===== config.mk =====
export PLATFORM = asap7
export DESIGN_NAME = unary_bound_arith
export DESIGN_NICKNAME = d
export VERILOG_FILES = /design/src/rtl/unary_bound_arith.sv
export SDC_FILE = /design/constraint.sdc
export NUM_CORES = 1
export LEC_CHECK = 0
export BUFFER_PORTS_ARGS = -buffer_cell BUFx2_ASAP7_75t_R
export CORE_MARGIN = 2
export CORE_UTILIZATION = 36
export CORNER = BC
export DETAILED_ROUTE_END_ITERATION = 8
export HOLD_SLACK_MARGIN = 5.0
export SLEW_MARGIN = 10
export SYNTH_ARGS = -nofsm -noshare
export SYNTH_HDL_FRONTEND = slang
export SYNTH_SLANG_ARGS = --single-unit

===== constraint.sdc =====
# times in ps, capacitances in fF
create_clock -name clk -period 940 [get_ports clk]
set_clock_uncertainty 5 [all_clocks]
set_input_delay 282 -clock clk [delete_from_list [all_inputs] [get_ports clk]]
set_output_delay 282 -clock clk [all_outputs]
set_load 2 [all_outputs]

===== src/rtl/unary_bound_arith.sv =====
`default_nettype none
// ============================================================================
//  Module   : unary_bound_arith
//  Brief    : Bounds-based unary arithmetic over two LEN-bit unary streams.
//             mode 0 emits floor(A*B/LEN) ones, mode 1 emits floor((A+B)/2)
//             ones. Output bits are released as soon as running lower/upper
//             bounds make them certain, with a valid/ready output handshake.
//  Options  : `define UNARY_OVF_FLAG_EN adds a sticky 'ovf' output that flags
//             input bits offered after a stream already holds LEN bits.
//  Revision : 1.0 - initial release
// ============================================================================
module unary_bound_arith #(
  parameter int LEN = 32,
  parameter int CW  = $clog2(LEN + 1),
  parameter int PW  = 2 * CW
) (
  input  logic clk,
  input  logic reset,
  input  logic start,
  input  logic mode,
  input  logic a,
  input  logic a_valid,
  input  logic b,
  input  logic b_valid,
  output logic y,
  output logic y_valid,
  input  logic y_ready,
  output logic done
`ifdef UNARY_OVF_FLAG_EN
  ,
  output logic ovf
`endif
);

  localparam logic [CW-1:0] LEN_C = CW'(LEN);
  localparam logic [PW-1:0] LEN_P = PW'(LEN);
  localparam logic [CW-1:0] ONE_C = CW'(1);

  logic          mode_q;
  logic [CW-1:0] a_ones;
  logic [CW-1:0] a_cnt;
  logic [CW-1:0] b_ones;
  logic [CW-1:0] b_cnt;
  logic [CW-1:0] y_ones;
  logic [CW-1:0] y_cnt;

  logic [CW-1:0] a_hi;
  logic [CW-1:0] b_hi;
  logic [PW-1:0] prod_lo;
  logic [PW-1:0] prod_hi;
  logic [CW:0]   sum_lo;
  logic [CW:0]   sum_hi;
  logic [CW-1:0] y_lo;
  logic [CW-1:0] y_hi;

  logic a_take;
  logic b_take;
  logic slot;
  logic load_one;
  logic load_zero;
  logic xfer;

  // Running bounds on the final result, derived from registered counts only.
  // Unseen input bits are assumed 0 for the lower bound and 1 for the upper.
  always_comb begin
    a_hi    = a_ones + (LEN_C - a_cnt);
    b_hi    = b_ones + (LEN_C - b_cnt);
    prod_lo = PW'(a_ones) * PW'(b_ones);
    prod_hi = PW'(a_hi) * PW'(b_hi);
    sum_lo  = {1'b0, a_ones} + {1'b0, b_ones};
    sum_hi  = {1'b0, a_hi} + {1'b0, b_hi};
    if (mode_q) begin
      y_lo = CW'(sum_lo >> 1);
      y_hi = CW'(sum_hi >> 1);
    end else begin
      y_lo = CW'(prod_lo / LEN_P);
      y_hi = CW'(prod_hi / LEN_P);
    end
  end

  // Input acceptance and output slot decisions; a 1 wins over a 0.
  always_comb begin
    a_take    = a_valid && (a_cnt != LEN_C);
    b_take    = b_valid && (b_cnt != LEN_C);
    xfer      = y_valid && y_ready;
    slot      = (!y_valid || y_ready) && (y_cnt != LEN_C);
    load_one  = slot && (y_ones < y_lo);
    load_zero = slot && !load_one && ((y_cnt - y_ones) < (LEN_C - y_hi));
  end

  // Input stream counters; a bit offered alongside start opens the new frame.
  always_ff @(posedge clk) begin
    if (reset) begin
      mode_q <= 1'b0;
      a_ones <= '0;
      a_cnt  <= '0;
      b_ones <= '0;
      b_cnt  <= '0;
    end else if (start) begin
      mode_q <= mode;
      a_cnt  <= a_valid ? ONE_C : '0;
      a_ones <= CW'(a_valid && a);
      b_cnt  <= b_valid ? ONE_C : '0;
      b_ones <= CW'(b_valid && b);
    end else begin
      if (a_take) begin
        a_cnt  <= a_cnt + ONE_C;
        a_ones <= a_ones + CW'(a);
      end
      if (b_take) begin
        b_cnt  <= b_cnt + ONE_C;
        b_ones <= b_ones + CW'(b);
      end
    end
  end

  // Output register: load a certain bit into a free slot, else hold or drain.
  always_ff @(posedge clk) begin
    if (reset || start) begin
      y       <= 1'b0;
      y_valid <= 1'b0;
      y_ones  <= '0;
      y_cnt   <= '0;
    end else if (load_one) begin
      y       <= 1'b1;
      y_valid <= 1'b1;
      y_ones  <= y_ones + ONE_C;
      y_cnt   <= y_cnt + ONE_C;
    end else if (load_zero) begin
      y       <= 1'b0;
      y_valid <= 1'b1;
      y_cnt   <= y_cnt + ONE_C;
    end else if (xfer) begin
      y_valid <= 1'b0;
    end
  end

  // Frame completion: the presented bit is the last one once y_cnt hits LEN.
  always_ff @(posedge clk) begin
    if (reset || start) begin
      done <= 1'b0;
    end else if (xfer && (y_cnt == LEN_C)) begin
      done <= 1'b1;
    end
  end

`ifdef UNARY_OVF_FLAG_EN
  // Sticky flag for input bits offered to an already full stream.
  always_ff @(posedge clk) begin
    if (reset || start) begin
      ovf <= 1'b0;
    end else if ((a_valid && (a_cnt == LEN_C)) || (b_valid && (b_cnt == LEN_C))) begin
      ovf <= 1'b1;
    end
  end
`endif

endmodule
`default_nettype wire


==> results of run 1 <==
final timing paths:
check | from | end | slack [ps] | cells after the start
setup / recovery | a_ones[0] | y_cnt[2] | 78 | 32
hold / removal | y_cnt[3] | y_cnt[3] | 35 | 1
setup reg to reg | a_ones[0] | y_cnt[2] | 78 | 32
hold reg to reg | y_cnt[3] | y_cnt[3] | 35 | 1
per-layer routing:
| layer | GRT usage | wire, um | vias to the layer above |
|---|---|---|---|
| M6 | 0 | 0 | 0 |
| M5 | 0.0123 | 31 | 0 |
| M4 | 0.00403 | 70 | 25 |
| M7 | 0 | 0 | - |
| M2 | 0.107 | 503 | 2771 |
| M3 | 0.106 | 714 | 223 |
| M1 | - | - | 1874 |
registers in the layout (all words and copies together), names as in the netlist:
name and cells:
mode_q 1, a_cnt 6, b_cnt 6, y_cnt 6
b_ones 6, y_valid 1, y_ones 6, y 1
done 1, a_ones 6
cell usage in the layout, fill, tap and decap left out, drive strengths merged:
master and instances:
AND2 40, AND3 35, AND4 4, AND5 2, AO21 26, AO22 3
AO221 2, AO31 1, AO32 2, AO33 1, AOI21 13, AOI221 2
BUF 22, DFFHQN 40, FA 46, INV 90, MAJ 22, NAND2 37
NAND3 4, NOR2 44, NOR3 4, OA21 20, OA211 11, OA22 3
OA222 1, OA33 1, OAI21 11, OR2 21, OR3 27, OR4 4
OR5 4, XNOR2 51, XOR2 15
cells by family (layout without fill, tap and decap cells):
family,Yosys count,in the layout
simple gates,226,226
buf+inv,120,112
compound gates,97,97
fa+ha+maj,68,68
xor+xnor,66,66
flops,40,40
per-stage QoR:
step	area, um2	hold slack (ps)	std cells	total power, W	setup slack [ps]
finish	75.8	35.5	713	0.000238	77.8
global route	75.8	37.0	713	0.000245	44.5
floorplan	73.4	32.6	617	0.000180	143
CTS	75.8	35.1	713	0.000239	80.4
detailed placement	74.7	34.6	705	0.000186	79.0
global placement	74.7	33.9	705	0.000185	95.6
final cells by class:
| type | instances | share of cell area |
|---|---|---|
| inverters | 88 | 0.0511 |
| well taps | 104 | 0.0400 |
| flip-flops and latches | 40 | 0.154 |
| repair buffers | 16 | 0.0163 |
| clock inverters | 2 | 0.00250 |
| clock buffers | 6 | 0.0125 |
| multi-input cells | 457 | 0.724 |
critical path, delay by kind of cell, from the launching register on:
kind | cells | cell delay (ps)
AOI/OAI and AO/OA | 6 | 157
xor gates and xnor gates | 3 | 71
adders and majority gates | 9 | 284
buffers and inverters | 6 | 104
DFF | 1 | 68
and+or+nand+nor | 8 | 157
power by group through the flow:
| stage | Combinational [W] | Sequential (W) | Clock [W] |
|---|---|---|---|
| 2_1_floorplan | 0.000109 | 0.0000701 | 0 |
| 3_3_place_gp | 0.000113 | 0.0000722 | 0 |
| 3_5_place_dp | 0.000114 | 0.0000722 | 0 |
| 4_1_cts | 0.000114 | 0.0000696 | 0.0000551 |
| 5_1_grt | 0.000118 | 0.0000698 | 0.0000566 |
| 6_report | 0.000114 | 0.0000696 | 0.0000547 |
==> results by group, run 1 <==
Yosys
  – Syn Nets: between 600 and 700
  – Most frequent cell after synthesis: INVx1
  – Simple-gate share of the synthesized area: 0.287
  – Post-synth ARST share: 0
  – Leading cell types by total area after synthesis: DFFHQNx1 16%, FAx1 13%, XNOR2x2 10%, NOR2x1 5.2%, INVx1 5.1%
  – Synth Area per Inst: ~0.12 um2
  – Synthesized area: 73.4 um2
  – Ys flop type: DFFHQNx1
  – Compound-Gate Fraction of Synth Area: 0.149
  – Sequential area share after synthesis: 0.159
  – Combinational family with the most area after synthesis: simple AND/OR/NAND/NOR gates
  – Netlist cell types: 48
  – Post-synthesis adder-cell area fraction: 0.167
  – Synth area leader: DFFHQNx1
  – Yosys reg bits: 40
  – Top cells by count, synth: 86 x INVx1, 47 x XNOR2x2, 46 x FAx1, 44 x NOR2x1
  – Synthesized instance count: ~600
  – Ys Warns: 1
  – Top-area cell type share of the netlist area: 0.159
  – Post-synthesis xor/xnor area fraction: 0.145

Power and ir drop
  – Clock share of power: 0.230
  – Comb power frac: 0.477
  – Switch share: 0.363
  – Pint: ~0.00015 W
  – Reg power frac: 0.293
  – Peak supply drop: slightly above 900 uV
  – Sw Pwr: about 0.000086 W
  – Static Leakage: approximately 53 nW
  – Pwr dens: 3140 nW/um2

Final layout
  – Register area: 11.7 um2
  – Area of the multi-input gates: approximately 55 um2
  – Share of layout cells above drive strength 1: 0.363
  – Count of nets after finishing: ~660
  – Area delta synth->final: 3.32%
  – Final Core Density: 0.380
  – ANT cells: 0
  – Fill cells: approximately 960

Floorplanning
  – IO Pins: 12
  – Die Footprint: between 300 and 400 um2
  – Initial Util: 0.368
  – DIE HEIGHT: around 18 um
  – Core ar.: 199 um2
  – Die width: 18.3 um
  – Row count: 52

STA
  – Slew Viols, Final: 0
  – Setup TNS: 0 ps
  – Slew HR: 0.395
  – Minimum clock period: ~860 ps
  – Final setup viols: 0
  – Maximum clock rate: approximately 1200 MHz
  – RSZ-0062 raised after global routing: false
  – Final Hold Fails: 0
  – Worst Tran Pin Value: between 150 and 200 ps
  – Post-route clock period utilization: 0.917

Drt
  – Via count: 4893
  – First drt pass iteration count: 4
  – Initial drt markers: approximately 120
  – # DRC: 0
  – WL/cell: ~1.8 um
  – Final antenna-violating net count: 0
  – Vias per cell: around 6.9
  – WL final: 1320 um

Status
  – Status: finished, final reports clean

Global route
  – Pin count of the biggest net entering global routing: 32
  – Gr usage total: 0.0479
  – First-pass GRT wire length: roughly 2200 um
  – Remaining Overflow, GRT: 0
  – Number of global-route vias before repair: 4736

Critical path
  – Crit path largest cell delay: roughly 77 ps
  – CP max-delay cell: FAx1
  – Worst setup SP type: flip-flop
  – Critical path class: flip-flop to flip-flop
  – Worst endpoint required time: between 900 and 1000 ps
  – Most common cell type on the critical path: FAx1
  – Setup crit end kind: flip-flop
  – Worst Path Arrival: between 800 and 900 ps
  – Worst-path fanout max: 11

Clock network
  – Post-CTS Setup Bufs: 0
  – CTS Buf Count: 5
  – CTS Buffer Depth: 2
  – Clock input transition at the sequential cells of the worst setup and hold paths: approximately 21 ps
  – H-tree levels: 2
  – TritonCTS clock tree: done
  – Clock Root Buffer: BUFx4
  – Hold Buf Count CTS: 0
  – # resized after CTS: 0
  – Skew-Pair Late Insertion Delay: between 40 and 50 ps
  – # clock sinks: 40

Placed design
  – # port buffers: 11
  – Routability Congestion: roughly 0.57
  – Final HPWL DP: 1080 um

Worst hold path
  – Hold Crit Class: flip-flop to flip-flop

Flow run
  – Max-cap violations: 0
Power figures use the tool's default switching activity.
==> inputs of run 2 (changes only) <==
==> constraint.sdc (replaced) <==
# times in ps, capacitances in fF
create_clock -name clk -period 940 [get_ports clk]
set_clock_uncertainty 5 [all_clocks]
set_input_delay 0 -clock clk [delete_from_list [all_inputs] [get_ports clk]]
set_output_delay 0 -clock clk [all_outputs]
set_load 2 [all_outputs]
==> run 2 against run 1 <==
  * Final area grew 3.1%
  * Clock power is essentially flat
  * Maximum frequency about the same
  * Total power increased by 1.3%
  * Critical path depth is the same
  * Sequential share of layout area shrank 0.46 points
==> results by group, run 2 (synthesis results as in run 1) <==
STA
  – Final setup viols: 0 (unchanged)
  – Worst Tran Pin Value: 193 ps (-0.270 ps)
  – Final Hold Fails: 0 (unchanged)
  – Slew HR: 0.396 (+0.000843)
  – Post-route clock period utilization: 0.917 (about the same)
  – Minimum clock period: 862 ps (-0.445 ps)
  – Maximum clock rate: 1160 MHz (about the same)
  – Setup TNS: 0 ps (unchanged)
  – RSZ-0062 raised after global routing: false
  – Slew Viols, Final: 0 (unchanged)

Global route
  – First-pass GRT wire length: 2260 um (+2.5%)
  – Remaining Overflow, GRT: 0 (unchanged)
  – Gr usage total: 0.0490 (+0.00117)
  – Pin count of the biggest net entering global routing: 32 (unchanged)
  – Number of global-route vias before repair: 4911 (+3.7%)

Final layout
  – ANT cells: 0 (unchanged)
  – Area delta synth->final: 6.50%
  – Count of nets after finishing: 695 (+4.8%)
  – Commonest cells after routing, fill and taps aside: 86 x INVx1, 47 x XNOR2x2, 46 x FAx1
  – Final Core Density: 0.392 (+0.0117)
  – Commonest non-fill, non-tap cell in the layout: INVx1
  – Share of layout cells above drive strength 1: 0.395 (+0.0318)

Status
  – Status: finished, final reports clean

Critical path
  – Worst setup SP type: flip-flop
  – Setup crit end kind: flip-flop
  – Most common cell type on the critical path: FAx1
  – Critical path class: flip-flop to flip-flop
  – Worst Path Arrival: 893 ps (about the same)
  – Reg-to-reg slack, setup: 78 ps (about the same)
  – Worst-path fanout max: 11 (unchanged)
  – Crit path largest cell delay: 77 ps (about the same)
  – CP max-delay cell: FAx1
  – Worst endpoint required time: 971 ps (about the same)

Clock network
  – TritonCTS clock tree: done
  – H-tree levels: 2 (unchanged)
  – CTS Buf Count: 5 (unchanged)
  – Clock input transition at the sequential cells of the worst setup and hold paths: 22 ps (about the same)
  – Skew-Pair Late Insertion Delay: 44 ps (about the same)
  – Post-CTS Setup Bufs: 0 (unchanged)
  – CTS Buffer Depth: 2 (unchanged)
  – # clock sinks: 40 (unchanged)
  – Clock Root Buffer: BUFx4

Floorplanning
  – DIE HEIGHT: 18.3 um (unchanged)
  – Row count: 52 (unchanged)
  – Initial Util: 0.368 (unchanged)
  – IO Pins: 12 (unchanged)
  – Die width: 18.3 um (unchanged)
  – Core ar.: 199 um2 (unchanged)
  – Die Footprint: 334 um2 (unchanged)

Power and ir drop
  – Pwr dens: 3080 nW/um2 (-1.7%)
  – Peak supply drop: 927 uV (about the same)
  – Static Leakage: 54.7 nW (+2.8%)

Drt
  – WL final: 1360 um (+3.1%)
  – Vias per cell: 6.74 (-1.7%)
  – WL/cell: 1.83 um (-1.3%)
  – Via count: 5025 (+2.7%)
  – Initial drt markers: 118 (+1.7%)
  – # DRC: 0 (unchanged)
  – First drt pass iteration count: 4 (unchanged)
  – Final antenna-violating net count: 0 (unchanged)

Placed design
  – # port buffers: 11 (unchanged)
  – Final HPWL DP: 1080 um (unchanged)
  – Routability Congestion: 0.570 (unchanged)

Worst hold path
  – Hold Crit Class: input pin to flip-flop

Flow run
  – Max-cap violations: 0 (unchanged)
==> run 2: cell count changes in the layout (fill, tap and decap cells not counted), sizes merged <==
cell  before  now
BUF       22   54
==> run 2: repair_timing <==
| action | 4_1_cts | 5_1_grt |
|---|---|---|
| hold buffers | 31 | 1 |
| resized for setup | 0 | 0 |
| hold endpoints to repair | 16 | 1 |
==> run 2: metrics by stage <==
stage | setup WS, ps | total power (W) | hold WS, ps | area, um2 | std cells
CTS | 80.4 | 0.000242 | 5.45 | 78.1 | 744
global route | 44.3 | 0.000248 | 7.15 | 78.2 | 745
floorplan | 143 | 0.000180 | -0.181 | 73.4 | 617
finish | 78.3 | 0.000241 | 6.30 | 78.2 | 745
detailed placement | 79.0 | 0.000186 | 14.2 | 74.7 | 705
global placement | 95.6 | 0.000185 | 13.6 | 74.7 | 705
==> run 2: final timing paths <==
| path | startpoint | end | depth (start not counted) |
|---|---|---|---|
| setup / recovery | a_ones[0] | y_cnt[2] | 32 |
| hold / removal | b_valid | b_ones[1] | 5 |
| setup reg to reg | a_ones[0] | y_cnt[2] | 32 |
| hold reg to reg | y_cnt[3] | y_cnt[3] | 1 |
==> run 2: metal layers <==
metal,track usage,wire (um),part of all wire
M2,0.108,519,0.38
M3,0.111,750,0.55
M4,0.00357,62,0.046
M5,0.0120,28,0.021
M6,0,0,0
M7,0,0,0
==> run 2: area by class of cell <==
cell class | count | area, um2
Fill cell | 959 | 121
Multi-Input combinational cell | 457 | 54.9
Sequential cell | 40 | 11.7
Inverter | 88 | 3.88
Timing Repair Buffer | 48 | 3.57
Tap cell | 104 | 3.03
Clock buffer | 6 | 0.948
Clock inverter | 2 | 0.190
==> run 2: critical path, delay by kind of cell, from the launching register on <==
family	cells	cell delay [ps]
AOI/OAI and AO/OA	6	157
DFF	1	68
and+or+nand+nor	8	157
buffers and inverters	6	104
xor gates and xnor gates	3	71
adders and majority gates	9	285
==> run 2: report_power, final <==
| part | switching, W | total [W] | leakage (nW) | internal, W |
|---|---|---|---|---|
| Sequential | 0.00000358 | 0.0000696 | 6.57 | 0.0000660 |
| Combinational | 0.0000576 | 0.000117 | 47.2 | 0.0000592 |
| Clock | 0.0000261 | 0.0000546 | 0.984 | 0.0000285 |
==> inputs of run 3 (changes only) <==
--- a/config.mk
+++ b/config.mk
@@ -5,12 +5,16 @@
 export SDC_FILE = /design/constraint.sdc
 export NUM_CORES = 1
 export LEC_CHECK = 0
+export ABC_AREA = 1
 export BUFFER_PORTS_ARGS = -buffer_cell BUFx2_ASAP7_75t_R
+export CELL_PAD_IN_SITES_DETAIL_PLACEMENT = 1
+export CELL_PAD_IN_SITES_GLOBAL_PLACEMENT = 1
 export CORE_MARGIN = 2
 export CORE_UTILIZATION = 36
 export CORNER = BC
 export DETAILED_ROUTE_END_ITERATION = 8
 export HOLD_SLACK_MARGIN = 5.0
+export PLACE_DENSITY_LB_ADDON = 0.1
 export SLEW_MARGIN = 10
 export SYNTH_ARGS = -nofsm -noshare
 export SYNTH_HDL_FRONTEND = slang
==> run 3 against run 2 <==
  * Clock power is 2% lower
  * Combinational power rose by 80%
  * Non-clock buffer count is 10 lower
  * Core utilization down 0.18 points
  * Total power up 39%
  * Worst hold slack better by 1.2 ps
  * Global-route usage is 1.1 points higher
  * Maximum frequency up 9.2%
  * Register-to-register slack improved by 72 ps
  * Critical path type unchanged
  * Flip-flop and latch count stayed put
==> results by group, run 3 <==
Status
  – Status: finished, final reports clean

Final layout
  – Post-route cell area: 87.3 um2 (+12%)
  – ANT cells: 0 (unchanged)
  – Register area: 11.7 um2 (unchanged)
  – Share of layout cells above drive strength 1: 0.254 (-0.141)
  – Count of nets after finishing: 819 (+18%)
  – Final Core Density: 0.390 (-0.00178)
  – Area of the multi-input gates: 61.8 um2 (+13%)
  – Commonest cells after routing, fill and taps aside: 135 x INVx1, 113 x NOR2x1, 51 x NAND2x1
  – Fill cells: 1453 (+52%)
  – Commonest non-fill, non-tap cell in the layout: INVx1
  – Area delta synth->final: 5.87%

Power and ir drop
  – Static Leakage: 57.6 nW (+5.2%)
  – Pwr dens: 3830 nW/um2 (+24%)
  – Pwr Total: 0.000334 W (+39%)
  – Peak supply drop: 961 uV (+3.7%)

Placed design
  – Routability Congestion: 0.520 (-8.8%)
  – # port buffers: 11 (unchanged)
  – Final HPWL DP: 1460 um (+35%)
  – Placed Area: 84.4 um2 (+13%)

STA
  – Post-route clock period utilization: 0.840 (-0.0769)
  – Slew HR: 0.410 (+0.0146)
  – Maximum clock rate: 1270 MHz (+9.2%)
  – RSZ-0062 raised after global routing: false
  – Slew Viols, Final: 0 (unchanged)
  – Worst Tran Pin Value: 189 ps (-4.67 ps)
  – Final setup viols: 0 (unchanged)
  – Final Hold Fails: 0 (unchanged)
  – Minimum clock period: 789 ps (-72.3 ps)
  – Setup TNS: 0 ps (unchanged)

Yosys
  – Top cells by count, synth: 135 x INVx1, 113 x NOR2x1, 51 x NAND2x1, 49 x AOI21x1, 46 x FAx1
  – Synthesized instance count: 741 (+20%)
  – Syn Nets: 796 (+18%)
  – Ys Warns: 1 (unchanged)
  – Ys flop type: DFFHQNx1
  – Most frequent cell after synthesis: INVx1
  – Post-synth ARST share: 0 (unchanged)
  – Synth area leader: DFFHQNx1
  – Sequential area share after synthesis: 0.141 (-0.0175)
  – Top-area cell type share of the netlist area: 0.141 (-0.0175)
  – Synth Area per Inst: 0.111 um2 (-6.4%)
  – Leading cell types by total area after synthesis: DFFHQNx1 14%, NOR2x1 12%, FAx1 11%, INVx1 7.2%, XOR2x2 7.0%
  – Netlist cell types: 40 (-17%)
  – Yosys reg bits: 40 (unchanged)
  – Synthesized area: 82.5 um2 (+12%)

Drt
  – # DRC: 0 (unchanged)
  – WL final: 1740 um (+28%)
  – Via count: 5536 (+10%)
  – Initial drt markers: 99 (-16%)
  – Final antenna-violating net count: 0 (unchanged)
  – First drt pass iteration count: 4 (unchanged)
  – WL/cell: 1.99 um (+8.8%)
  – Vias per cell: 6.33 (-6.2%)

Critical path
  – Worst Path Arrival: 825 ps (-68 ps)
  – Critical path class: flip-flop to flip-flop
  – Worst-path fanout max: 10 (-1)
  – Worst setup SP type: flip-flop
  – Worst endpoint required time: 976 ps (+4 ps)
  – Setup crit end kind: flip-flop

Floorplanning
  – DIE HEIGHT: 19.1 um (+4.7%)
  – Row count: 55 (+5.8%)
  – Die width: 19.1 um (+4.7%)
  – Core ar.: 224 um2 (+12%)
  – Initial Util: 0.369 (+0.000492)
  – IO Pins: 12 (unchanged)
  – Die Footprint: 366 um2 (+9.6%)

Worst hold path
  – Hold Crit Class: input pin to flip-flop

Flow run
  – Max-cap violations: 0 (unchanged)

Global route
  – Number of global-route vias before repair: 5775 (+18%)
  – Gr usage total: 0.0596 (+0.0106)
  – First-pass GRT wire length: 2850 um (+26%)
  – Remaining Overflow, GRT: 0 (unchanged)
  – Pin count of the biggest net entering global routing: 21 (-34%)

Clock network
  – Clock Root Buffer: BUFx4
  – CTS Buffer Depth: 2 (unchanged)
  – H-tree levels: 2 (unchanged)
  – # clock sinks: 40 (unchanged)
  – CTS Buf Count: 5 (unchanged)
  – Post-CTS Setup Bufs: 0 (unchanged)
  – Skew-Pair Late Insertion Delay: 45 ps (about the same)
  – TritonCTS clock tree: done
  – # resized after CTS: 0 (unchanged)
  – Clock input transition at the sequential cells of the worst setup and hold paths: 20 ps (-2 ps)
==> run 3: cell count changes after synthesis, moves of 17 or more <==
cell | before | now
AOI21x1 | 13 | 49
XNOR2x2 | 47 | 16
XOR2x2 | 14 | 36
MAJx2 | 22 | 5
OR3x1 | 23 | 0
OAI21x1 | 11 | 45
NOR2x1 | 44 | 113
INVx1 | 86 | 135
==> run 3: worst paths after layout <==
| kind | start | endpoint | slack [ps] | cells past startpoint |
|---|---|---|---|---|
| max | a_ones[1] | y_valid | 151 | 24 |
| min | reset | b_ones[0] | 8 | 5 |
| max reg2reg | a_ones[1] | y_valid | 151 | 24 |
| min reg2reg | done | done | 41 | 2 |
==> run 3: stage by stage <==
stage                     worst slack (ps)  hold WS [ps]  cells
after CTS                              146          5.49    875
after detailed placement               143          13.1    842
final                                  151          7.55    875
after global routing                   113          5.71    875
after floorplan                        216         0.571    741
after global placement                 156          13.2    842
==> run 3: cell families (layout without fill, tap and decap cells) <==
family | after synthesis | after routing | share of synthesized area
xor+xnor | 57 | 57 | 0.112
simple gates | 262 | 262 | 0.300
buf+inv | 169 | 193 | 0.109
fa+ha+maj | 51 | 51 | 0.122
flops | 40 | 40 | 0.141
compound gates | 162 | 162 | 0.216
==> run 3: critical path, cell delays in order (launching register included) <==
cell and delay (ps):
DFFHQNx1 70, XOR2x1 34, NOR2x1 16, FAx1 18, INVx1 12, FAx1 117
NOR2x1 34, FAx1 38, INVx1 15, FAx1 31, INVx1 14, FAx1 72
FAx1 42, AO21x1 20, AO21x1 18, XOR2x2 26, AO21x1 29, INVx1 28
NAND2x2 22, NAND2x1 14, NAND3x1 16, OAI21x1 12, OAI21x1 38, AND3x1 30
NOR2x1 8
==> run 3: what timing repair did <==
item	4_1_cts	5_1_grt
hold endpoints to repair	12	0
setup endpoints to repair	0	0
hold buffers	25	0
==> run 3: area by class of cell <==
type                       count  share of cell area
multi-input combinational    532               0.708
clock buffer                   7              0.0112
timing repair buffer          38              0.0321
sequential                    40               0.134
inverter                     147              0.0776
tap                          110              0.0367
clock inverter                 1             0.00117
==> run 3: power by group <==
group | total (W) | leakage, nW | internal, W | switching, W
sequential | 0.0000697 | 6.56 | 0.0000659 | 0.00000383
combinational | 0.000211 | 50.1 | 0.0000790 | 0.000132
clock | 0.0000536 | 0.919 | 0.0000280 | 0.0000257
==> run 3: per-layer routing <==
| layer | wire length, um | vias up | global-route usage | share of wire |
|---|---|---|---|---|
| M1 | - | 2242 | - | - |
| M7 | 0 | - | 0 | 0 |
| M3 | 961 | 118 | 0.137 | 0.55 |
| M5 | 21 | 0 | 0.0100 | 0.012 |
| M2 | 703 | 3157 | 0.129 | 0.40 |
| M6 | 0 | 0 | 0 | 0 |
| M4 | 51 | 19 | 0.00860 | 0.029 |
